===== src/rtl/cache_pkg.sv =====
// Shared types for the cache request decoder: FIFO entry layout, address
// split defaults and the decoder FSM state encoding.
package cache_pkg;

  localparam int ADDR_W    = 64;
  localparam int ID_W      = 16;
  localparam int OFF_W_DEF = 6;
  localparam int SET_W_DEF = 16;
  localparam int ENTRY_W   = 1 + ID_W + ADDR_W;

  typedef struct packed {
    logic              is_write;
    logic [ID_W-1:0]   id;
    logic [ADDR_W-1:0] addr;
  } cache_entry_t;

  typedef enum logic [1:0] {
    IDLE  = 2'd0,
    FETCH = 2'd1,
    ISSUE = 2'd2
  } state_e;

endpackage


===== src/rtl/cache_credit_cnt.sv =====
// Outstanding-request counter: +1 per issued request, -1 per completion.
// A completion with nothing outstanding is a protocol error and is sticky.
module cache_credit_cnt #(
  parameter int MAX_OUT = 4,
  parameter int CNT_W   = $clog2(MAX_OUT + 1)
) (
  input  logic             clk,
  input  logic             rst,
  input  logic             inc,
  input  logic             dec,
  output logic [CNT_W-1:0] count,
  output logic             err
);

  // inc is only ever raised below MAX_OUT by the issuing side, so no
  // overflow guard is needed here.
  always_ff @(posedge clk) begin
    if (rst) begin
      count <= '0;
      err   <= 1'b0;
    end else if (inc && !dec) begin
      count <= count + CNT_W'(1);
    end else if (dec && !inc) begin
      if (count == '0) begin
        err <= 1'b1;
      end else begin
        count <= count - CNT_W'(1);
      end
    end
  end

endmodule


===== src/rtl/cache_req_decoder.sv =====
// Pops request entries from an upstream FIFO, splits the address into
// set/tag and presents them downstream, gated by an outstanding-credit limit.
module cache_req_decoder
  import cache_pkg::*;
#(
  parameter int  OFF_W   = OFF_W_DEF,
  parameter int  SET_W   = SET_W_DEF,
  parameter int  MAX_OUT = 4,
  localparam int TAG_W   = ADDR_W - OFF_W - SET_W,
  localparam int CNT_W   = $clog2(MAX_OUT + 1)
) (
  input  logic               clk,
  input  logic               rst,
  input  logic               aempty_i,
  output logic               rden_o,
  input  logic [ENTRY_W-1:0] data_i,
  output logic               req_valid_o,
  input  logic               req_ready_i,
  output logic               req_wr_o,
  output logic [ID_W-1:0]    req_id_o,
  output logic [ADDR_W-1:0]  req_addr_o,
  output logic [SET_W-1:0]   req_set_o,
  output logic [TAG_W-1:0]   req_tag_o,
  input  logic               done_i,
  output logic [CNT_W-1:0]   outstanding_o,
  output logic               err_o,
  output state_e             dbg_state
);

  // Handshake: a request transfers on a rising edge where req_valid_o and
  // req_ready_i are both high; once raised, valid and all req_* fields hold
  // until that edge. ready without valid has no effect.

  state_e       state;
  state_e       state_nxt;
  cache_entry_t entry;
  logic         gate_open;
  logic         accept;

  assign entry     = cache_entry_t'(data_i);
  assign gate_open = outstanding_o < CNT_W'(MAX_OUT);
  assign accept    = req_valid_o && req_ready_i;
  assign dbg_state = state;

  always_ff @(posedge clk) begin
    if (rst) begin
      state <= IDLE;
    end else begin
      state <= state_nxt;
    end
  end

  // Pop is suppressed during reset so no entry is taken only to be dropped.
  always_comb begin
    state_nxt   = state;
    rden_o      = 1'b0;
    req_valid_o = 1'b0;
    unique case (state)
      IDLE: begin
        if (!aempty_i && gate_open && !rst) begin
          rden_o    = 1'b1;
          state_nxt = FETCH;
        end
      end
      FETCH: state_nxt = ISSUE;
      ISSUE: begin
        req_valid_o = 1'b1;
        if (req_ready_i) state_nxt = IDLE;
      end
      default: state_nxt = IDLE;
    endcase
  end

  // The FIFO presents the popped entry during FETCH; capture it there.
  always_ff @(posedge clk) begin
    if (rst) begin
      req_wr_o   <= 1'b0;
      req_id_o   <= '0;
      req_addr_o <= '0;
      req_set_o  <= '0;
      req_tag_o  <= '0;
    end else if (state == FETCH) begin
      req_wr_o   <= entry.is_write;
      req_id_o   <= entry.id;
      req_addr_o <= entry.addr;
      req_set_o  <= entry.addr[OFF_W+SET_W-1:OFF_W];
      req_tag_o  <= entry.addr[ADDR_W-1:OFF_W+SET_W];
    end
  end

  cache_credit_cnt #(
    .MAX_OUT (MAX_OUT),
    .CNT_W   (CNT_W)
  ) u_credit (
    .clk   (clk),
    .rst   (rst),
    .inc   (accept),
    .dec   (done_i),
    .count (outstanding_o),
    .err   (err_o)
  );

endmodule


===== config.mk =====
export PLATFORM = asap7
export DESIGN_NAME = cache_req_decoder
export DESIGN_NICKNAME = d
export VERILOG_FILES = /design/src/rtl/cache_pkg.sv /design/src/rtl/cache_credit_cnt.sv /design/src/rtl/cache_req_decoder.sv
export SDC_FILE = /design/constraint.sdc
export NUM_CORES = 1
export LEC_CHECK = 0
export ABC_AREA = 0
export BUFFER_PORTS_ARGS = -buffer_cell BUFx4_ASAP7_75t_R
export CAP_MARGIN = 20
export CORE_AREA = 1 1 11.5 11.7
export CORNER = BC
export CTS_BUF_LIST = BUFx8_ASAP7_75t_R
export CTS_CLUSTER_SIZE = 8
export DETAILED_ROUTE_END_ITERATION = 6
export DIE_AREA = 0 0 12.5 12.7
export PLACE_DENSITY = 0.95
export SYNTH_ARGS = -nofsm -noshare
export SYNTH_HDL_FRONTEND = slang
export SYNTH_SLANG_ARGS = --single-unit

===== constraint.sdc =====
# times in ps, capacitances in fF
create_clock -name clk -period 410 [get_ports clk]
set_input_delay 20.5 -clock clk [delete_from_list [all_inputs] [get_ports clk]]
set_output_delay 20.5 -clock clk [all_outputs]
set_load 1 [all_outputs]

## Yosys cells after proc, flatten, opt, wreduce, memory -nomap -nowiden

Cells that the tools add are included.

| operators by class | value |
|---|---|
| add/subtract/negate cells | 2 |
| equal/unequal tests | 5 |
| order comparisons | 1 |
| multiplexer cells | 9 |
| reductions and logical operators | 15 |
| bitwise gates (word level) | 1 |

Operators by type and width:

| kind | count |
|---|---|
| $mux 3 | 3 |
| $pmux 2 s3 | 1 |
| $logic_and 1x1->1 | 5 |
| $logic_not 1->1 | 4 |
| $mux 2 | 2 |
| $ne 2x2->1 const B | 2 |
| $reduce_and 2->1 | 2 |
| $add 3x1->3 const B | 1 |
| $logic_not 3->1 | 1 |
| $lt 3x3->1 const B | 1 |
| $mux 1 | 3 |
| $reduce_and 3->1 | 1 |
| $sub 3x1->3 const B | 1 |
| $eq 2x1->1 const B | 1 |
| $eq 2x2->1 const B | 1 |
| $logic_not 2->1 | 1 |
| $ne 2x1->1 const B | 1 |
| $reduce_bool 2->1 | 1 |
| $not 1->1 | 1 |

| storage, ports and cells | value |
|---|---|
| output and inout port bits | 147 |
| register bits | 145 |
| logic and storage cells | 41 |

## Longest topological paths before layout

Gate-level depths: netlist of run 1.

| depth | value |
|---|---|
| depth after elaboration | 7 |
| depth in mapped cells | 5 |
| mapped depth without buffers | 4 |

## Cells and area by module

A second synthesis of run 1 with hierarchy kept.

| second synthesis, totals | value |
|---|---|
| cells, all modules | 461 |
| area, all modules | 57.329 um^2 |

By module, submodules not included:

| module | cells an instance | area each (um^2) | instances |
|---|---|---|---|
| cache_req_decoder | 430 | 53.654 | 1 |
| cache_credit_cnt | 31 | 3.674 | 1 |

## Worst setup path before layout of run 1

No wires, ideal clock.

| timing | value |
|---|---|
| path type | flip-flop to flip-flop |
| start | register state[0], in the netlist dbg_state[0] |
| end | register req_addr_o[0] |
| path buffers | 2 |
| stages on the path, launching flop included | 6 |
| clock period less this slack | 147.4 ps |
| arrival | 137.3 ps |
| data required time | 399.9 ps |
| setup slack | 262.6 ps |
| cell sequence | DFFHQNx1 -> INVx2 -> BUFx3 -> BUFx2 -> AO21x1 -> OA211x2 |

| on the way | value |
|---|---|
| word-level cells in the longest chain between the ends | 1 |

Ends and longest elaborated chain:

| what | line | source |
|---|---|---|
| start: declaration | cache_req_decoder.sv:34 | `state_e state;` |
| start signal: assignment | cache_req_decoder.sv:49 | `state <= state_nxt;` |
| $eq 2x1->1 | cache_req_decoder.sv:82 | `end else if (state == FETCH) begin` |
| end signal: assignment | cache_req_decoder.sv:85 | `req_addr_o <= entry.addr;` |
| end: declaration | cache_req_decoder.sv:21 | `output logic [ADDR_W-1:0] req_addr_o,` |

No other way between the ends.
A chain may end at the register's enable or synchronous reset.

## Worst setup path after layout of run 1

| timing | value |
|---|---|
| start | register state[0], in the netlist dbg_state[0] |
| end | output dbg_state[0] |

RTL lines:

| what | line | source |
|---|---|---|
| end: declaration | cache_req_decoder.sv:27 | `output state_e dbg_state` |

No word-level cell between the ends.

==> run_results.csv, run 1 <==
group,metric,value,unit
final_layout,nets,699,
global_routing,grt_pass1_vias,4538,
hold_path,holdPathEnd,"req_addr_o[24]",
sta,drv_slew,0,
clock_tree,clk_pin_slew_worst_paths,14,ps
floorplan,dieArea,158.8,um2
synthesis,yosysWarnings,1,
sta,finalHoldViolations,0,
route,vias,4685,
pwr,p_comb_share,26.4,%
route,antenna_left,0,
pwr,clkPwrFrac,27.3,%
critical_path,arrival,235,ps
final_layout,diodes,0,
sta,worst_slew_pin_slew,222.9,ps
critical_path,r2r-end,"req_id_o[4]",
clock_tree,cts.path.max_buffers,2,
synthesis,synth-async-reset-ratio,0,%
critical_path,critPathMaxFanout,58,
job,cap_viol_max_count,0,
route,m3_wirelength,667,um
pwr,swShare,24.47,%
pwr,leakagePower,0.05043,uW
placement,dpl_cell_area,75.17,um2
synthesis,postSynthCellCount,461,
synthesis,synthTopCellsByArea,"DFFHQNx1, OA211x2, AO21x1, BUFx2, INVx1",
sta,fin_tns_setup,0,ps
status,status,"completed",
synthesis,syn_nets,547,
sta,max_freq,3.911,GHz
synthesis,yosysTopAreaCell,"DFFHQNx1",
route,wl_per_cell,2.024,um
final_layout,multi_input_area,19.54,um2
route,drt-pass1-iter-count,4,
floorplan,fp-row-count,39,
pwr,p_sw,191.9,uW
hold_path,min_from,"data_i[24]",
clock_tree,cts_resized,0,
pwr,p_seq_share,46.3,%
global_routing,grt_max_degree,83,
placement,io_buffers,232,
synthesis,synthDistinctLibCells,25,
clock_tree,cts_tree,"built",
critical_path,cp-start-kind,"register",
clock_tree,htreeDepth,3,
pwr,powerDensity,10160,mW/mm2
route,finalWirelength,1405,um
route,top_layer_used,"M5",
synthesis,avgSynthCellArea,0.1214,um2
hold_path,min_path_cells,2,
route,vias_per_cell,6.751,
final_layout,regArea,25.38,um2
sta,finalCritPeriodShare,62.36,%
synthesis,syn_area,55.94,um2
floorplan,die_w,12.50,um
clock_tree,clkSinkCount,87,
sta,slew_headroom,30.35,%
sta,min_period,255.7,ps
clock_tree,holdBufCountCts,1,
synthesis,yosys.cell_count.top_type,"BUFx2",
final_layout,areaGrowthSynthToFinish,37.92,%
synthesis,yosysSeqAreaShare,45.35,%
route,m4_wirelength,168,um
global_routing,grt-ovfl-total,0,
placement,place_hpwl,1066,um
critical_path,critical_path_required,390,ps
clock_tree,root_buffer,"BUFx8",
sta,grt_setup_unrepaired,"false",
global_routing,grt_first_pass_wirelength,2180,um
pwr,ir_drop,4.190,mV
synthesis,synth_top_area_share,45.35,%
synthesis,synth_common_cells,"BUFx2, INVx1, DFFHQNx1",
route,drc_errors,0,
synthesis,synth_ff_type,"DFFHQNx1",
clock_tree,numCtsBuffers,9,
hold_path,worstHoldPathType,"in -> reg",
floorplan,ios,233,
floorplan,start_util,50.98,%
placement,place.gp.congestion,0.5528,
critical_path,r2r-start,"dbg_state[1]",
critical_path,endpoint_kind,"output port",
placement,placedCellCount,679,
final_layout,stdcell_count,694,
final_layout,stdcell_area,77.16,um2
sta,clock_skew,2.242,ps
final_layout,fillCellCount,517,
critical_path,r2r_cells,3,
clock_tree,clk_latency,40,ps
global_routing,grtUsageTotal,10.45,%
floorplan,die_h,12.70,um
clock_tree,cts_setup_buffers,0,
critical_path,r2r_slack,155,ps
route,wl_m2,451,um
critical_path,worstSetupPathType,"reg -> out",
pwr,power.internal,592.2,uW
sta,setup_viol,0,
synthesis,ys_ff_latch,87,
route,drtIter0Drc,136,
final_layout,drive_gt1_share,55.36,%
critical_path,startpoint,"dbg_state[0]",
floorplan,core_area,109.7,um2
flip-flops by register name, indices dropped and copies added, names as in the netlist:
name and flops:
dbg_state 2, u_credit.err 1, req_wr_o 1, req_id_o 16
req_addr_o 64, u_credit.count 3
cell usage in the layout (no fill, tap or decap), drive strengths merged:
| master | synthesis | layout |
|---|---|---|
| XOR2 | 1 | 1 |
| XNOR2 | 1 | 1 |
| OAI21 | 1 | 1 |
| NOR2 | 1 | 1 |
| AO221 | 1 | 1 |
| OR4 | 2 | 2 |
| AO21 | 81 | 81 |
| OA21 | 1 | 1 |
| OA211 | 82 | 82 |
| AOI21 | 1 | 1 |
| DFFHQN | 87 | 87 |
| NAND2 | 3 | 3 |
| INV | 90 | 95 |
| OA221 | 1 | 1 |
| BUF | 96 | 246 |
| AND3 | 3 | 3 |
| AND4 | 2 | 2 |
| AOI22 | 1 | 1 |
| AND2 | 1 | 1 |
| AND5 | 3 | 3 |
| OR3 | 2 | 2 |
power groups by stage:
stage               Sequential (uW)  Combinational, uW  Clock [uW]
floorplan                       369                123           0
global placement                373                204           0
detailed placement              373                207           0
CTS                             364                208         215
global route                    364                215         226
finish                          363                207         214
how the worst max path moves through the flow:
stage,endpoint,slack (ps)
after floorplan,req_addr_o[0],263
final,dbg_state[0],154
after global placement,req_addr_o[24],172
after detailed placement,req_addr_o[19],170
after global routing,dbg_state[0],147
after CTS,dbg_state[0],156
cell type report:
type	count	share of cell area, %
clock buffers	9	2.041
repair buffers	237	31.24
inverters	90	5.121
well taps	78	2.948
flip-flops and latches	87	32.90
clock inverters	5	0.4346
multi-input cells	188	25.32
critical path, stage by stage (launching register included):
cell      delay (ps)
DFFHQNx1          46
INVx2             40
BUFx3             60
BUFx4             36
stage by stage:
| step | hold WS [ps] | setup slack [ps] | total power, uW | utilization, % |
|---|---|---|---|---|
| 3_5_place_dp | 35.34 | 170.1 | 580.6 | 68.50 |
| 2_1_floorplan | 15.23 | 262.6 | 492.0 | - |
| 5_1_grt | 2.442 | 146.5 | 804.9 | 70.31 |
| 4_1_cts | 4.028 | 156.2 | 786.8 | 70.31 |
| 6_report | 4.243 | 154.3 | 784.1 | 70.31 |
| 3_3_place_gp | 35.07 | 171.7 | 576.9 | 68.50 |
metal layers:
| layer | vias to the layer above | track usage, % |
|---|---|---|
| M3 | 397 | 20.96 |
| M2 | 2352 | 20.75 |
| M4 | 156 | 4.182 |
| M7 | - | 0 |
| M1 | 1780 | - |
| M6 | 0 | 0 |
| M5 | 0 | 5.461 |
cells by family (layout without fill, tap and decap cells):
family / after synthesis / count (layout) / share of synthesized area (%)
AO/OA/AOI/OAI: 169 / 169 / 31.30
XOR/XNOR: 2 / 2 / 0.5734
buffers and inverters: 186 / 341 / 19.83
AND/OR/NAND/NOR: 17 / 17 / 2.945
flip-flops: 87 / 87 / 45.35
No activity file was read; power rests on OpenSTA's default activity.
==> run 2: changes to the inputs <==
--- a/config.mk
+++ b/config.mk
@@ -8,13 +8,13 @@
 export ABC_AREA = 0
 export BUFFER_PORTS_ARGS = -buffer_cell BUFx4_ASAP7_75t_R
 export CAP_MARGIN = 20
-export CORE_AREA = 1 1 11.5 11.7
+export CORE_AREA = 1 1 11.9 12.1
 export CORNER = BC
 export CTS_BUF_LIST = BUFx8_ASAP7_75t_R
 export CTS_CLUSTER_SIZE = 8
 export DETAILED_ROUTE_END_ITERATION = 6
-export DIE_AREA = 0 0 12.5 12.7
-export PLACE_DENSITY = 0.95
+export DIE_AREA = 0 0 12.9 13.1
+export PLACE_DENSITY = 0.94
 export SYNTH_ARGS = -nofsm -noshare
 export SYNTH_HDL_FRONTEND = slang
 export SYNTH_SLANG_ARGS = --single-unit
==> constraint.sdc (replaced) <==
# times in ps, capacitances in fF
create_clock -name clk -period 260 [get_ports clk]
set_input_delay 13 -clock clk [delete_from_list [all_inputs] [get_ports clk]]
set_output_delay 13 -clock clk [all_outputs]
set_load 1 [all_outputs]
==> run_results.csv, run 2 (synthesis results as in run 1) <==
group,metric,value,unit
hold_path,worstHoldPathType,"in -> reg",
placement,io_buffers,232,
critical_path,r2r_slack,65,ps
route,finalWirelength,1589,um
critical_path,critical_path_depth,3,
route,m3_wirelength,784,um
sta,clock_skew,2.472,ps
critical_path,cp-start-kind,"register",
global_routing,grt_max_degree,63,
route,wl_m2,484,um
clock_tree,numCtsBuffers,9,
global_routing,grt_pass1_vias,5027,
route,vias,5143,
final_layout,nets,787,
route,drtIter0Drc,134,
final_layout,regMostFlops,"req_addr_o",
global_routing,grtUsageTotal,11.21,%
sta,max_freq,4.185,GHz
placement,place_ws,67.25,ps
route,wl_per_cell,2.024,um
route,antenna_left,0,
sta,slew_headroom,65.23,%
final_layout,final_common_cell,"BUFx4",
sta,grt_setup_unrepaired,"false",
hold_path,holdPathEnd,"u_credit.count[1]",
status,status,"completed",
job,cap_viol_max_count,0,
floorplan,start_util,47.72,%
clock_tree,clkSinkCount,87,
sta,fin_tns_setup,0,ps
clock_tree,root_buffer,"BUFx8",
final_layout,mostFrequentLayoutCells,"BUFx4, INVx1, DFFHQNx1",
critical_path,crit_family,"flip-flops",
clock_tree,htreeDepth,3,
final_layout,drive_gt1_share,60.57,%
critical_path,max_stage_delay,75,ps
hold_path,min_path_cells,3,
hold_path,min_from,"done_i",
sta,finalHoldViolations,0,
critical_path,critPathSlowestCell,"DFFHQNx2",
critical_path,worstPathCellList,"BUFx3 -> AND5x1 -> BUFx4",
final_layout,areaGrowthSynthToFinish,49.83,%
clock_tree,cts_resized,0,
critical_path,arrival,226,ps
route,m4_wirelength,165,um
pwr,ir_drop,7.890,mV
clock_tree,clk_pin_slew_worst_paths,12,ps
sta,hold_slack,4.430,ps
sta,finalCritPeriodShare,91.90,%
clock_tree,cts.path.max_buffers,2,
final_layout,stdcell_count,785,
critical_path,endpoint_kind,"output port",
sta,worst_slew_pin_slew,111.3,ps
critical_path,r2r-start,"dbg_state[1]",
global_routing,grt_first_pass_wirelength,2439,um
critical_path,r2r-end,"dbg_state[1]",
global_routing,grt-ovfl-total,0,
placement,placedCellCount,685,
route,top_layer_used,"M6",
critical_path,r2r_cells,4,
pwr,powerDensity,15240,mW/mm2
critical_path,worstSetupPathType,"reg -> out",
route,drt-pass1-iter-count,4,
placement,place_hpwl,1124,um
clock_tree,cts_tree,"built",
clock_tree,clk_latency,40,ps
floorplan,die_w,12.90,um
final_layout,reg_top3,"req_addr_o: 64 flops, req_id_o: 16 flops, u_credit.count: 3 flops",
final_layout,diodes,0,
sta,drv_slew,0,
sta,fin_ws,21.06,ps
floorplan,core_area,117.2,um2
placement,place.gp.congestion,0.5590,
floorplan,dieArea,169.0,um2
sta,min_period,238.9,ps
floorplan,die_h,13.10,um
final_layout,largest_reg_flops,64,
route,vias_per_cell,6.552,
final_layout,final_util,71.51,%
critical_path,path_buf_inv,2,
clock_tree,cts_setup_buffers,0,
critical_path,critical_path_required,247,ps
critical_path,critPathMaxFanout,32,
floorplan,ios,233,
route,drc_errors,0,
pwr,leakagePower,0.05463,uW
sta,setup_viol,0,
clock_tree,holdBufCountCts,85,
floorplan,fp-row-count,40,
## run 2: cell count changes in the layout (fill, tap and decap cells not counted), sizes merged
cell and delta:
BUF +89
## run 2: how the worst max path moves through the flow
stage,startpoint,to,slack (ps)
final,dbg_state[1],rden_o,21
after global routing,dbg_state[1],rden_o,7
after CTS,dbg_state[1],rden_o,23
after detailed placement,dbg_state[1],rden_o,67
after global placement,dbg_state[1],rden_o,70
after floorplan,dbg_state[0],req_addr_o[0],113
## run 2: tightest hold or removal path, stage by stage
cell and delay, ps:
BUFx4 18, NAND2x1 6, AO221x1 18
## run 2: per-layer routing
| metal | track usage, % | up-vias |
|---|---|---|
| M1 | - | 1957 |
| M2 | 20.97 | 2600 |
| M7 | 0 | - |
| M3 | 23.86 | 422 |
| M4 | 4.359 | 160 |
| M5 | 5.764 | 4 |
| M6 | 0 | 0 |
## run 2: stage by stage
stage	area (um2)	total power (uW)
4_1_cts	83.82	1280
3_3_place_gp	75.64	911.2
6_report	83.82	1278
2_1_floorplan	55.94	775.9
3_5_place_dp	75.64	917.3
5_1_grt	83.82	1310
## run 2: power by group
part,switching (uW),leakage (uW),internal [uW]
Combinational,128,0.0388,234
Clock,166,0.00162,178
Sequential,13.9,0.0142,557
## run 2: final cells by class
| cell class | count | area (um2) |
|---|---|---|
| repair buffers | 325 | 30.63 |
| well taps | 80 | 2.333 |
| inverters | 90 | 3.951 |
| clock buffers | 10 | 1.750 |
| multi-input cells | 188 | 19.54 |
| clock inverters | 5 | 0.2333 |
| fillers | 489 | 33.40 |
| flip-flops and latches | 87 | 25.38 |
==> run 3: changes to the inputs <==
==> constraint.sdc (replaced) <==
# times in ps, capacitances in fF
create_clock -name clk -period 260 [get_ports clk]
set_input_delay 26 -clock clk [delete_from_list [all_inputs] [get_ports clk]]
set_output_delay 26 -clock clk [all_outputs]
set_load 1 [all_outputs]
==> run_results.csv, run 3 (synthesis results as in run 1) <==
group,metric,value,unit
final_layout,areaGrowthSynthToFinish,38.65,%
sta,clock_skew,2.582,ps
clock_tree,cts_tree,"built",
clock_tree,cts_resized,0,
floorplan,dieArea,169.0,um2
sta,grt_setup_unrepaired,"false",
global_routing,grtUsageTotal,9.945,%
critical_path,path_buf_inv,3,
critical_path,critPathSlowestCell,"DFFHQNx1",
critical_path,worstPathCellList,"INVx2 -> BUFx3 -> BUFx4",
sta,slew_headroom,61.12,%
pwr,ir_drop,7.452,mV
critical_path,worstSetupPathType,"reg -> out",
critical_path,cp-start-kind,"register",
final_layout,nets,702,
route,vias_per_cell,6.791,
clock_tree,numCtsBuffers,9,
route,finalWirelength,1422,um
clock_tree,clk_latency,41,ps
clock_tree,htreeDepth,3,
sta,fin_tns_setup,0,ps
placement,place_ws,77.32,ps
placement,place.gp.congestion,0.5505,
final_layout,drive_gt1_share,55.48,%
critical_path,critical_path_required,234,ps
sta,worst_slew_pin_slew,124.4,ps
critical_path,endpoint_kind,"output port",
global_routing,grt_first_pass_wirelength,2176,um
clock_tree,cts.path.max_buffers,2,
critical_path,critPathMaxFanout,37,
route,drtIter0Drc,125,
sta,finalHoldViolations,0,
clock_tree,root_buffer,"BUFx8",
clock_tree,clkSinkCount,87,
placement,place_hpwl,1089,um
final_layout,diodes,0,
sta,max_freq,5.001,GHz
sta,setup_viol,0,
status,status,"completed",
global_routing,grt_pass1_vias,4538,
sta,finalCritPeriodShare,76.91,%
floorplan,die_w,12.90,um
sta,fin_ws,60.05,ps
hold_path,worstHoldPathType,"in -> reg",
pwr,leakagePower,0.05081,uW
critical_path,max_stage_delay,46,ps
sta,hold_slack,9.368,ps
critical_path,arrival,174,ps
floorplan,ios,233,
floorplan,start_util,47.72,%
final_layout,regMostFlops,"req_addr_o",
placement,io_buffers,232,
final_layout,reg_top3,"req_addr_o: 64 flops, req_id_o: 16 flops, u_credit.count: 3 flops",
route,drt-pass1-iter-count,2,
route,drc_errors,0,
final_layout,final_common_cell,"BUFx4",
global_routing,grt_max_degree,83,
final_layout,largest_reg_flops,64,
critical_path,crit_family,"buffers and inverters",
floorplan,die_h,13.10,um
floorplan,fp-row-count,40,
route,vias,4754,
sta,min_period,200.0,ps
sta,drv_slew,0,
clock_tree,clk_pin_slew_worst_paths,15,ps
critical_path,r2r_slack,69,ps
route,antenna_left,0,
final_layout,mostFrequentLayoutCells,"BUFx4, INVx1, DFFHQNx1",
job,cap_viol_max_count,0,
clock_tree,cts_setup_buffers,0,
global_routing,grt-ovfl-total,0,
clock_tree,holdBufCountCts,1,
pwr,powerDensity,16000,mW/mm2
route,wl_per_cell,2.031,um
floorplan,core_area,117.2,um2
==> run 3: worst register-to-register path, delay by kind of cell, from the launching register on <==
| family | cells | stage delay, ps |
|---|---|---|
| AND/OR/NAND/NOR | 1 | 17 |
| flip-flops | 1 | 67 |
| buffers and inverters | 1 | 29 |
| AO/OA/AOI/OAI | 1 | 70 |
==> run 3: metal layers <==
layer	global-route usage [%]	wire (um)
M7	0	0
M2	20.24	457
M5	5.590	140
M4	4.170	168
M3	19.20	656
M6	0	0
==> run 3: area by class of cell <==
type | count | area [um2]
tap | 80 | 2.333
fill | 572 | 39.66
multi-input combinational | 188 | 19.54
clock inverter | 6 | 0.3645
inverter | 90 | 3.951
timing repair buffer | 240 | 24.42
sequential | 87 | 25.38
clock buffer | 9 | 1.575
==> run 3: where the power goes <==
part	switching, uW	internal [uW]	total (uW)
sequential	13.0	557	570
combinational	118	212	330
clock	176	165	341
total	306	934	1240
==> run 3: through the flow <==
step	instances	total power [uW]	util (%)	area, um2
floorplan	461	775.9	-	55.94
global placement	684	910.3	64.45	75.55
detailed placement	684	916.0	64.45	75.55
CTS	700	1245	66.17	77.57
global route	700	1272	66.17	77.57
finish	700	1241	66.17	77.57
==> run 3: final timing paths <==
| check | startpoint | to | depth (start not counted) |
|---|---|---|---|
| worst max-delay path | dbg_state[0] | dbg_state[0] | 3 |
| worst min-delay path | data_i[69] | req_id_o[5] | 2 |
| worst max register to register | dbg_state[1] | req_id_o[8] | 3 |
| worst min register to register | u_credit.err | u_credit.err | 2 |
